==> src/rtl/result_formatter_pkg.sv <==
// Shared definitions for the result formatter: ASCII constants, the
// formatter state enum and the BCD digit-count helper.
package AocPkg;

  localparam logic [7:0] ASCII_ZERO = 8'h30;
  localparam logic [7:0] ASCII_NL   = 8'h0A;
  localparam logic [7:0] ASCII_E    = 8'h45;
  localparam logic [7:0] ASCII_R    = 8'h52;

  typedef enum logic [2:0] {
    FMT_IDLE,
    FMT_CONVERT,
    FMT_EMIT,
    FMT_NEWLINE,
    FMT_ERRMSG
  } Fmt_e;

  // Decimal digits needed for an unsigned value of the given width
  // (log10(2) ~= 0.30103).
  function automatic int max_digits(input int bits);
    return (bits * 30103) / 100000 + 1;
  endfunction

endpackage

==> src/rtl/result_formatter_bcd_step.sv <==
// One double-dabble iteration: add 3 to every BCD nibble >= 5, then shift
// the whole BCD vector left by one, inserting the incoming binary bit.
// Ports:
//   bcd_i - current BCD vector (DIGITS nibbles)
//   bit_i - next binary bit, MSB first
//   bcd_o - BCD vector after add-3 and shift
module bcd_step #(
  parameter int DIGITS = 15
) (
  input  logic [4*DIGITS-1:0] bcd_i,
  input  logic                bit_i,
  output logic [4*DIGITS-1:0] bcd_o
);

  logic [4*DIGITS-1:0] adj;
  logic                unused_top_bit;

  always_comb begin
    adj = bcd_i;
    for (int i = 0; i < DIGITS; i++) begin
      if (bcd_i[4*i +: 4] >= 4'd5) begin
        adj[4*i +: 4] = bcd_i[4*i +: 4] + 4'd3;
      end
    end
  end

  // The digit count is sized so the top nibble never reaches 8; its MSB
  // is always zero and is dropped by the shift.
  assign unused_top_bit = adj[4*DIGITS-1];
  assign bcd_o          = {adj[4*DIGITS-2:0], bit_i};

endmodule

==> src/rtl/result_formatter.sv <==
// Captures the solver total on Start, converts it to decimal with a
// bit-serial double-dabble loop and streams the digits (leading zeros
// suppressed) plus a newline as ASCII over a valid/ready byte interface.
// ErrorIn on Start emits "ERR\n" instead.
// Ports:
//   Clk, Rst       - clock, synchronous active-high reset
//   Start, Value,
//   ErrorIn        - request, binary total, error flag (sampled in IDLE)
//   TxData/TxValid/
//   TxReady        - registered byte stream toward the UART
//   Busy           - high whenever not IDLE
//   Done           - one-cycle pulse after the final byte is accepted
module result_formatter
  import AocPkg::*;
#(
  parameter int VALUE_BITS = 48
) (
  input  logic                  Clk,
  input  logic                  Rst,
  input  logic                  Start,
  input  logic [VALUE_BITS-1:0] Value,
  input  logic                  ErrorIn,
  output logic [7:0]            TxData,
  output logic                  TxValid,
  input  logic                  TxReady,
  output logic                  Busy,
  output logic                  Done
);

  localparam int MAX_DIGITS = max_digits(VALUE_BITS);
  localparam int BW         = 4 * MAX_DIGITS;
  localparam int CW         = $clog2(VALUE_BITS);
  localparam int PW         = $clog2(MAX_DIGITS);

  Fmt_e                  state_q, state_d;
  logic [VALUE_BITS-1:0] shift_q, shift_d;
  logic [BW-1:0]         bcd_q, bcd_d, step_bcd;
  logic [CW-1:0]         cnt_q, cnt_d;
  logic [PW-1:0]         ptr_q, ptr_d, msd;
  logic [1:0]            idx_q, idx_d;
  logic [7:0]            tx_data_q, tx_data_d;
  logic                  tx_valid_q, tx_valid_d;
  logic                  done_q, done_d;
  logic                  hs;
  logic [3:0]            nib;

  bcd_step #(.DIGITS(MAX_DIGITS)) u_step (
    .bcd_i (bcd_q),
    .bit_i (shift_q[VALUE_BITS-1]),
    .bcd_o (step_bcd)
  );

  // Most significant nonzero digit of the freshly stepped BCD, so the
  // pointer is ready on the same edge the last bit is shifted in.
  always_comb begin
    msd = '0;
    for (int i = 0; i < MAX_DIGITS; i++) begin
      if (step_bcd[4*i +: 4] != 4'd0) msd = PW'(i);
    end
  end

  assign hs = tx_valid_q & TxReady;

  always_comb begin
    state_d = state_q;
    shift_d = shift_q;
    bcd_d   = bcd_q;
    cnt_d   = cnt_q;
    ptr_d   = ptr_q;
    idx_d   = idx_q;
    done_d  = 1'b0;
    case (state_q)
      FMT_IDLE: begin
        if (Start) begin
          if (ErrorIn) begin
            idx_d   = '0;
            state_d = FMT_ERRMSG;
          end else begin
            shift_d = Value;
            bcd_d   = '0;
            cnt_d   = '0;
            state_d = FMT_CONVERT;
          end
        end
      end
      FMT_CONVERT: begin
        shift_d = {shift_q[VALUE_BITS-2:0], 1'b0};
        bcd_d   = step_bcd;
        cnt_d   = cnt_q + 1'b1;
        if (cnt_q == CW'(VALUE_BITS - 1)) begin
          ptr_d   = msd;
          state_d = FMT_EMIT;
        end
      end
      FMT_EMIT: begin
        if (hs) begin
          if (ptr_q == '0) state_d = FMT_NEWLINE;
          else             ptr_d   = ptr_q - 1'b1;
        end
      end
      FMT_NEWLINE: begin
        if (hs) begin
          done_d  = 1'b1;
          state_d = FMT_IDLE;
        end
      end
      FMT_ERRMSG: begin
        if (hs) begin
          if (idx_q == 2'd3) begin
            done_d  = 1'b1;
            state_d = FMT_IDLE;
          end else begin
            idx_d = idx_q + 1'b1;
          end
        end
      end
      default: state_d = FMT_IDLE;
    endcase
  end

  // Output byte is computed from the next state so TxData/TxValid can be
  // registered yet still present the new byte right after a handshake.
  always_comb begin
    nib = '0;
    for (int i = 0; i < MAX_DIGITS; i++) begin
      if (ptr_d == PW'(i)) nib = bcd_d[4*i +: 4];
    end
  end

  always_comb begin
    tx_valid_d = 1'b0;
    tx_data_d  = 8'h00;
    case (state_d)
      FMT_EMIT: begin
        tx_valid_d = 1'b1;
        tx_data_d  = ASCII_ZERO + {4'h0, nib};
      end
      FMT_NEWLINE: begin
        tx_valid_d = 1'b1;
        tx_data_d  = ASCII_NL;
      end
      FMT_ERRMSG: begin
        tx_valid_d = 1'b1;
        if (idx_d == 2'd0)      tx_data_d = ASCII_E;
        else if (idx_d == 2'd3) tx_data_d = ASCII_NL;
        else                    tx_data_d = ASCII_R;
      end
      default: ;
    endcase
  end

  always_ff @(posedge Clk) begin
    if (Rst) begin
      state_q    <= FMT_IDLE;
      shift_q    <= '0;
      bcd_q      <= '0;
      cnt_q      <= '0;
      ptr_q      <= '0;
      idx_q      <= '0;
      tx_data_q  <= 8'h00;
      tx_valid_q <= 1'b0;
      done_q     <= 1'b0;
    end else begin
      state_q    <= state_d;
      shift_q    <= shift_d;
      bcd_q      <= bcd_d;
      cnt_q      <= cnt_d;
      ptr_q      <= ptr_d;
      idx_q      <= idx_d;
      tx_data_q  <= tx_data_d;
      tx_valid_q <= tx_valid_d;
      done_q     <= done_d;
    end
  end

  assign TxData  = tx_data_q;
  assign TxValid = tx_valid_q;
  assign Busy    = (state_q != FMT_IDLE);
  assign Done    = done_q;

endmodule

==> config.mk <==
export PLATFORM = ihp-sg13g2
export DESIGN_NAME = result_formatter
export DESIGN_NICKNAME = d
export VERILOG_FILES = /design/src/rtl/result_formatter_pkg.sv /design/src/rtl/result_formatter_bcd_step.sv /design/src/rtl/result_formatter.sv
export SDC_FILE = /design/constraint.sdc
export NUM_CORES = 1
export LEC_CHECK = 0
export ABC_AREA = 1
export BUFFER_PORTS_ARGS = -buffer_cell sg13g2_buf_2
export CELL_PAD_IN_SITES_DETAIL_PLACEMENT = 0
export CELL_PAD_IN_SITES_GLOBAL_PLACEMENT = 2
export CORE_ASPECT_RATIO = 0.8
export CORE_MARGIN = 20
export CORE_UTILIZATION = 41
export CTS_CLUSTER_DIAMETER = 50
export DETAILED_ROUTE_END_ITERATION = 8
export PLACE_DENSITY = 0.83
export SETUP_SLACK_MARGIN = 0.2
export SYNTH_ARGS = -nofsm -noshare
export SYNTH_HDL_FRONTEND = slang
export SYNTH_SLANG_ARGS = --single-unit
==> constraint.sdc <==
create_clock -name Clk -period 2.9 [get_ports Clk]
set_input_delay 0.58 -clock Clk [delete_from_list [all_inputs] [get_ports Clk]]
set_output_delay 0.58 -clock Clk [all_outputs]
set_load 0.02 [all_outputs]
==> results of run 1 <==
critical path: stages, from the launching register on:
cell and delay (ns):
dfrbpq_1 0.21, o21ai_1 0.18, nand2_1 0.12, xnor2_1 0.14, nor3_1 0.16, nand2b_1 0.17, nor2_2 0.12, nand2_1 0.11
a21oi_2 0.14, inv_2 0.06, a21oi_2 0.09, buf_1 0.18, nand3_1 0.18, nor2_1 0.15, nor2_1 0.06, nand2_1 0.04
nor2_1 0.04, nand2_2 0.03, nand2_1 0.05, nand2_1 0.04
cell families after synthesis:
logic type / share of synthesized area, %
AND/OR/NAND/NOR: 29.6
AO/OA/AOI/OAI: 14.8
buffers and inverters: 7.52
flip-flops: 45.8
XOR/XNOR: 2.16
other: 0.103
through the flow:
| step | instance area [µm²] | power [W] | util, % | hold slack [ns] |
|---|---|---|---|---|
| 3_5_place_dp | 15700 | 0.00278 | 46.8 | 0.278 |
| 3_3_place_gp | 15700 | 0.00278 | 46.8 | 0.279 |
| 2_1_floorplan | 15100 | 0.00269 | - | 0.263 |
| 6_report | 17300 | 0.00509 | 51.4 | 0.283 |
| 4_1_cts | 17300 | 0.00511 | 51.4 | 0.285 |
| 5_1_grt | 17300 | 0.00524 | 51.4 | 0.305 |
final cells by class:
cell class / instances / area share [%]
timing repair buffer: 129 / 6.09
tie: 133 / 5.59
clock buffer: 49 / 8.71
sequential: 132 / 37.4
inverter: 124 / 3.94
clock inverter: 4 / 0.126
multi-input combinational: 736 / 38.1
synth_stat cells, drive strengths merged (20+ instances only):
cell type,number
a221oi,44
nor2,267
nor2b,25
nand3,30
o21ai,45
a22oi,61
inv,124
dfrbpq,132
buf,47
a21oi,28
nor3,20
nand2,148
xnor2,21
state kept, by name, summed over array words and instances, names as in the netlist:
signal and cells:
TxData 7, TxValid 1, Done 1, shift_q 48, idx_q 2, cnt_q 6
bcd_q 60, state_q 3, ptr_q 4
layer usage:
metal | global-route usage, % | vias to the layer above | wire length (µm)
Metal1 | - | 3913 | -
Metal2 | 17.4 | 3138 | 14800
Metal3 | 15.1 | 59 | 15400
Metal4 | 0 | 0 | 173
Metal5 | 0 | - | 0
path summary, 6_finish.rpt:
check,endpoint,slack [ns],depth (start not counted)
worst max-delay path,TxData[0]$_SDFF_PP0_,0.51,19
worst min-delay path,cnt_q[5]$_SDFFE_PP0P_,0.28,1
worst max register to register,TxData[0]$_SDFF_PP0_,0.51,19
worst min register to register,cnt_q[5]$_SDFFE_PP0P_,0.28,1
power breakdown:
| group | switching [W] | total (W) | internal (W) |
|---|---|---|---|
| combinational | 0.000157 | 0.000226 | 0.0000690 |
| sequential | 0.0000125 | 0.00254 | 0.00252 |
| clock | 0.000688 | 0.00233 | 0.00164 |
| total | 0.000857 | 0.00509 | 0.00423 |
==> metrics.txt, run 1 <==
First DRT Iteration DRCs 293; Syn. warnings 1; WL final 30,400 µm; final worst path period share 82.3%; fin nets 1,358; P&R area growth vs syn 22.3%; Worst Hold Class flop to flop; DRC 0; Fill cells 2,025; die area 51,000 µm²; dpl ws 0.461 ns; Tap Cells 0; Pwr Density 295 nW/µm²; hold buffer count at CTS 0; Setup Skew 0.00675 ns; Reg area 6470 µm²; post-synth top area share 45.8%; CTS Buffer Depth 3; post-synth cell types 30; leakage 1100 nW; vias per inst 5.44; Die Y 206 µm; min Tclk post-route 2.39 ns; dpl hpwl 24,300 µm; vias in the first global route 7,647; crit path from bcd_q[33]$_SDFF_PP0_; area of the core 33,600 µm²; grt total ovfl 0; clk sinks 132; total CTS buffers 49; Placed Cells 1,254; kind of end point of the critical path flop; Seq cells post-synth 132; max-fanout violation count 1; VDD IR max 4670 µV; Worst EP arrival 2.63 ns; Worst Path Max Fanout 8; Antenna Cells 0; slew margin rel. 85.6%; Resized cells post-CTS 0; # Post-CTS Setup Buffers 0; status complete, but fails checks; Setup TNS 0 ns; I/O Buffers 62; Min-Delay Startpoint cnt_q[5]$_SDFFE_PP0P_; Pre-antenna DRT Iters 4; most frequent cells in the layout nor2_1, nand2_1, dfrbpq_1, tiehi, inv_1; reg-to-reg critical path startpoint bcd_q[33]$_SDFF_PP0_; footprint of the multi-input gates 6580 µm²; failing checks fanout limit; CTS tree built; sequential-to-total area share from yosys stat 45.8%; GRT Overall Usage 8.06%; GP Congestion 0.503; htree depth 5; Post-Syn Area 14,100 µm²; cell count after synthesis 1,041; Yosys top cell by area dfrbpq_1; commonest non-fill, non-tap cell in the layout nor2_1; ys flop type dfrbpq_1; WP data required 3.15 ns; final hold vios 0; final worst setup slack 0.513 ns; post-synthesis area per instance 13.6 µm²; Finished Layout Cells 1,307; Synth area leaders dfrbpq_1, nor2_1, nand2_1, a22oi_1, inv_1; Worst Setup Start Kind flop; Least-Margin Pin Slew 0.362 ns; Clock Latency Late Sink 0.37 ns; Slew Limit Fails 0; fraction of layout cells with a size suffix above 1 11.2%; Max Clock Freq 0.419 GHz; largest net degree at the start of global routing 17; initial antenna violation count 0; Initial Utilization 42.0%; Crit Path Category flop to flop; unrepaired setup endpoints after global routing no; root buf cell buf_8; drt wl/cell 23.2 µm; first-pass GRT wire length 47,800 µm; CTS clock-pin slew for the worst setup and hold paths 0.03 ns; FP Rows 43; max-cap viol count 0; DIE WIDTH 247 µm; total number of vias 7,110; I/O pin count 64; remaining antenna violation count 0; Setup-failing EPs final 0
No activity file was read; power rests on OpenSTA's default activity.
==> run 2: changes to the inputs <==
- ABC_AREA: 1 -> 0
- CORE_UTILIZATION: 41 -> 40
- PLACE_DENSITY: 0.83 -> 0.79
- clock period: 2.9 -> 2.4 ns (I/O delays scaled with it)
==> metrics.txt, run 2 <==
status complete, but fails checks; failing checks fanout limit; DIE WIDTH 265 µm; Post-Syn Area 16,200 µm²; Setup TNS 0 ns; post-synthesis compound-gate area fraction 14.9%; commonest cells in the synthesized netlist nor2_1, dfrbpq_1, o21ai_1; post-synthesis xor/xnor area fraction 1.53%; Worst Hold Class input port to flop; max-cap viol count 0; commonest non-fill, non-tap cell in the layout nor2_1; Synth area leaders dfrbpq_1, nor2_1, o21ai_1, mux2_1, buf_1; DRC 0; Die Y 220 µm; Initial Utilization 41.5%; fraction of layout cells with a size suffix above 1 10.3%; root buf cell buf_8; I/O pin count 64; WP data required 2.64 ns; Crit Path Category flop to flop; CTS clock-pin slew for the worst setup and hold paths 0.02 ns; final worst path period share 89.3%; total number of vias 8,265; Pre-antenna DRT Iters 4; GP Congestion 0.509; Syn. warnings 1; vias in the first global route 8,543; Worst EP arrival 2.38 ns; Worst Path Max Fanout 7; max FFs per register 60; htree depth 5; final hold vios 0; FP Rows 46; register name with the most flops bcd_q; initial antenna violation count 0; ys flop type dfrbpq_1; Clock Latency Late Sink 0.37 ns; fraction of synthesized area in multiplexers 6.77%; remaining antenna violation count 0; area share of and/or/nand/nor cells after synthesis 29.4%; Pwr Density 329 nW/µm²; Setup Skew 0.00801 ns; post-synth cell types 36; CTS Buffer Depth 3; post-synth top area share 40.0%; total CTS buffers 49; Seq cells post-synth 132; Setup-failing EPs final 0; CTS tree built; Slew Limit Fails 0; min Tclk post-route 2.14 ns; First DRT Iteration DRCs 331; Least-Margin Pin Slew 0.314 ns; GRT Overall Usage 8.42%; sequential-to-total area share from yosys stat 40.0%; VDD IR max 10,400 µV; most frequent cells in the layout nor2_1, tiehi, dfrbpq_1, buf_1, o21ai_1; area of the core 39,000 µm²; final core area utilization 49.5%; max-fanout violation count 1; Tap Cells 0; drt wl/cell 26.1 µm; largest family of logic cells by synthesized area simple AND/OR/NAND/NOR gates; die area 58,200 µm²; kind of end point of the critical path flop; cell count after synthesis 1,156; P&R area growth vs syn 19.3%; Max Clock Freq 0.467 GHz; Yosys top cell by area dfrbpq_1; leakage 1310 nW; slew margin rel. 87.5%; Antenna Cells 0; most common cell in the netlist nor2_1; largest net degree at the start of global routing 17; grt total ovfl 0; unrepaired setup endpoints after global routing yes; WL final 36,900 µm; first-pass GRT wire length 56,900 µm; vias per inst 5.84; dpl hpwl 28,900 µm; clk sinks 132; Worst Setup Start Kind flop; fin nets 1,466; I/O Buffers 62; post-synthesis area per instance 14.0 µm²
-- run 2: changes by cell type after synthesis, sizes merged, moves of 55 or more --
cell	previous run	this run
buf	47	130
inv	124	23
nand2	148	80
nor2	267	212
nor3	20	85
o21ai	45	117
-- run 2: layout make-up --
class / count / area [µm²]
fill: 2398 / 19700
multi-input combinational: 869 / 8550
sequential: 132 / 6470
tie: 133 / 965
timing repair buffer: 205 / 1650
inverter: 23 / 125
clock inverter: 4 / 21.8
clock buffer: 49 / 1500
-- run 2: through the flow --
step                hold WS, ns  cell area (µm²)  power [W]  worst slack [ns]  instances
floorplan                 0.286            17100    0.00341             0.450       1287
global placement          0.299            17500    0.00354             0.190       1333
detailed placement        0.300            17500    0.00354             0.141       1333
CTS                       0.254            19000    0.00639             0.201       1388
global route              0.272            19300    0.00657             0.115       1415
finish                    0.290            19300    0.00636             0.257       1415
-- run 2: final timing paths --
path	depth (start not counted)	slack, ns	start	end
setup / recovery	11	0.26	bcd_q[0]$_SDFF_PP0_	TxData[3]$_SDFF_PP0_
hold / removal	2	0.29	Rst	TxData[6]$_SDFF_PP0_
setup reg to reg	11	0.26	bcd_q[0]$_SDFF_PP0_	TxData[3]$_SDFF_PP0_
hold reg to reg	2	0.31	shift_q[5]$_SDFFE_PP0P_	shift_q[6]$_SDFFE_PP0P_
-- run 2: repair_timing --
item,4_1_cts,5_1_grt
setup endpoints to repair,3,5
pin swaps,1,16
hold buffers,0,0
resized for setup,1,18
hold endpoints to repair,0,0
setup buffers,2,27
-- run 2: where the power goes --
| part | total [W] | internal [W] | switching [W] |
|---|---|---|---|
| Combinational | 0.000399 | 0.000164 | 0.000235 |
| Sequential | 0.00313 | 0.00310 | 0.0000310 |
| Clock | 0.00283 | 0.00198 | 0.000848 |
| Total | 0.00636 | 0.00524 | 0.00111 |
-- run 2: logic make-up (layout without fill, tap and decap cells) --
kind of cell              count (synthesis)  after routing
buffers and inverters                   153            281
DFF                                     132            132
muxes                                    57             57
other                                     2            133
and+or+nand+nor                         553            553
xor gates and xnor gates                 17             17
AOI/OAI and AO/OA                       242            242
-- run 2: per-layer routing --
metal	GRT usage, %	vias up	part of all wire (%)	wire [µm]
Metal1	-	4432	-	-
Metal5	0.0655	-	0.20	73
Metal3	15.5	113	50	18400
Metal4	0.00745	2	1.4	532
Metal2	18.3	3718	49	17900
-- run 2: worst max-delay path: stages, from the launching register on --
cell	delay [ns]
dfrbpq_2	0.19
o21ai_1	0.17
xor2_1	0.15
a221oi_1	0.22
a21oi_1	0.11
nand3b_1	0.21
a221oi_1	0.30
buf_2	0.18
nand3b_1	0.10
a221oi_1	0.19
nor4_2	0.09
o21ai_1	0.10
==> run 3: changes to the inputs <==
- CELL_PAD_IN_SITES_DETAIL_PLACEMENT: 0 -> 2
- SLEW_MARGIN: default -> 20
==> metrics.txt, run 3 (synthesis gave the netlist of run 2 again) <==
htree depth 5; final hold vios 0; Tap Cells 0; status complete, but fails checks; Worst Reg-to-Reg Cells 13; Crit Path Category flop to flop; worst path cell trace o21ai_1 > xor2_1 > a221oi_1 > a21oi_1 > nand3b_1 > a221oi_1 > buf_2 > buf_2 > buf_1 > nand3b_1 > a21oi_1 > nor4_1 > o21ai_1; min Tclk post-route 2.23 ns; dpl hpwl 32,900 µm; area of the core 39,000 µm²; total number of vias 8,614; final worst path period share 92.9%; max FFs per register 60; leakage 1300 nW; register name with the most flops bcd_q; clk sinks 132; Comb power frac 6.5%; GRT Overall Usage 9.67%; Least-Margin Pin Slew 0.340 ns; VDD IR max 5100 µV; Pwr Density 332 nW/µm²; max-fanout violation count 1; hold buffer count at CTS 0; Antenna Cells 0; die area 58,200 µm²; Die Y 220 µm; grt total ovfl 0; Max Clock Freq 0.448 GHz; Setup Skew 0.0389 ns; CP peak stage delay 0.28 ns; Min-Delay Startpoint Rst; commonest non-fill, non-tap cell in the layout nor2_1; Initial Utilization 41.5%; I/O pin count 64; kind of end point of the critical path flop; Fill cells 2,569; WL final 43,000 µm; GP Congestion 0.509; Clock Latency Late Sink 0.40 ns; R2R setup slack 0.17 ns; I/O Buffers 62; slowest cell on the critical path a221oi_1; fin nets 1,465; Clk pwr share 44.6%; Slew Limit Fails 0; routed length on Metal3 19,800 µm; hold endpoint TxData[6]$_SDFF_PP0_; hold path depth 2; Worst Setup Start Kind flop; routed length on Metal4 547 µm; initial antenna violation count 0; first-pass GRT wire length 65,400 µm; DRC 0; First DRT Iteration DRCs 361; CTS clock-pin slew for the worst setup and hold paths 0.03 ns; Sw Share 18.1%; vias per inst 6.09; Critical R2R Capture TxData[3]$_SDFF_PP0_; CTS tree built; P&R area growth vs syn 19.2%; failing checks fanout limit; unrepaired setup endpoints after global routing yes; Reg area 6470 µm²; Worst Hold Class input port to flop; footprint of the multi-input gates 8540 µm²; FP Rows 46; DIE WIDTH 265 µm; crit path from bcd_q[0]$_SDFF_PP0_; root buf cell buf_8; fraction of layout cells with a size suffix above 1 10.6%; reg-to-reg critical path startpoint bcd_q[0]$_SDFF_PP0_; slew margin rel. 86.4%; internal power 0.00524 W; drt wl/cell 30.4 µm; Worst EP arrival 2.50 ns; wl on Metal2 22,600 µm; Setup TNS 0 ns; total CTS buffers 49; largest net degree at the start of global routing 17; CTS Buffer Depth 3; most frequent cells in the layout nor2_1, tiehi, dfrbpq_1; WP data required 2.67 ns; Worst Path Max Fanout 7; P_sw 0.00116 W; max-cap viol count 0; Setup-failing EPs final 0; remaining antenna violation count 0; vias in the first global route 9,338; Min Hold Slack 0.295 ns; Flop pwr share 48.9%; Pre-antenna DRT Iters 5
[run 3: how the worst max path moves through the flow]
stage,to,slack (ns),depth (start not counted)
4_1_cts,TxData[1]$_SDFF_PP0_,0.18,11
6_report,TxData[3]$_SDFF_PP0_,0.17,13
3_3_place_gp,TxData[3]$_SDFF_PP0_,0.19,11
3_5_place_dp,TxData[1]$_SDFF_PP0_,0.13,11
2_1_floorplan,TxData[0]$_SDFF_PP0_,0.45,13
5_1_grt,TxData[2]$_SDFF_PP0_,0.06,12
[run 3: metrics by stage]
step | instances | total power, W | area, µm² | setup WS, ns | util (%)
2_1_floorplan | 1287 | 0.00341 | 17100 | 0.450 | -
3_5_place_dp | 1333 | 0.00355 | 17500 | 0.131 | 44.8
3_3_place_gp | 1333 | 0.00354 | 17500 | 0.190 | 44.8
6_report | 1414 | 0.00640 | 19300 | 0.170 | 49.5
5_1_grt | 1414 | 0.00661 | 19300 | 0.0642 | 49.5
4_1_cts | 1390 | 0.00642 | 19000 | 0.175 | 48.8
[run 3: what timing repair did]
| action | CTS | global route |
|---|---|---|
| setup buffers | 4 | 24 |
| hold endpoints to repair | 0 | 0 |
| setup endpoints to repair | 3 | 16 |
| pin swaps | 3 | 13 |
| gates resized for setup | 1 | 21 |
[run 3: cell type report]
cell class / instances / area share [%]
flip-flops and latches: 132 / 33.6
tie cells: 133 / 5.01
clock buffers: 49 / 7.80
inverters: 23 / 0.650
repair buffers: 204 / 8.51
multi-input cells: 869 / 44.3
clock inverters: 4 / 0.113
[run 3: power groups by stage]
stage               clock [W]  combinational, W  sequential, W
finish                0.00286          0.000416        0.00313
global route          0.00300          0.000467        0.00313
CTS                   0.00288          0.000409        0.00313
detailed placement          0          0.000402        0.00315
global placement            0          0.000390        0.00315
floorplan                   0          0.000264        0.00314
[run 3: critical path, delay by kind of cell, from the launching register on]
family	cells	cell delay (ns)
compound gates	6	1.04
xor+xnor	1	0.14
buf+inv	3	0.32
flops	1	0.22
simple gates	3	0.41
[run 3: metal layers]
metal | share of wire [%] | vias to the layer above | global-route usage [%]
Metal1 | - | 4446 | -
Metal2 | 53 | 4055 | 23.0
Metal3 | 46 | 109 | 16.4
Metal4 | 1.3 | 4 | 0
Metal5 | 0.035 | - | 0
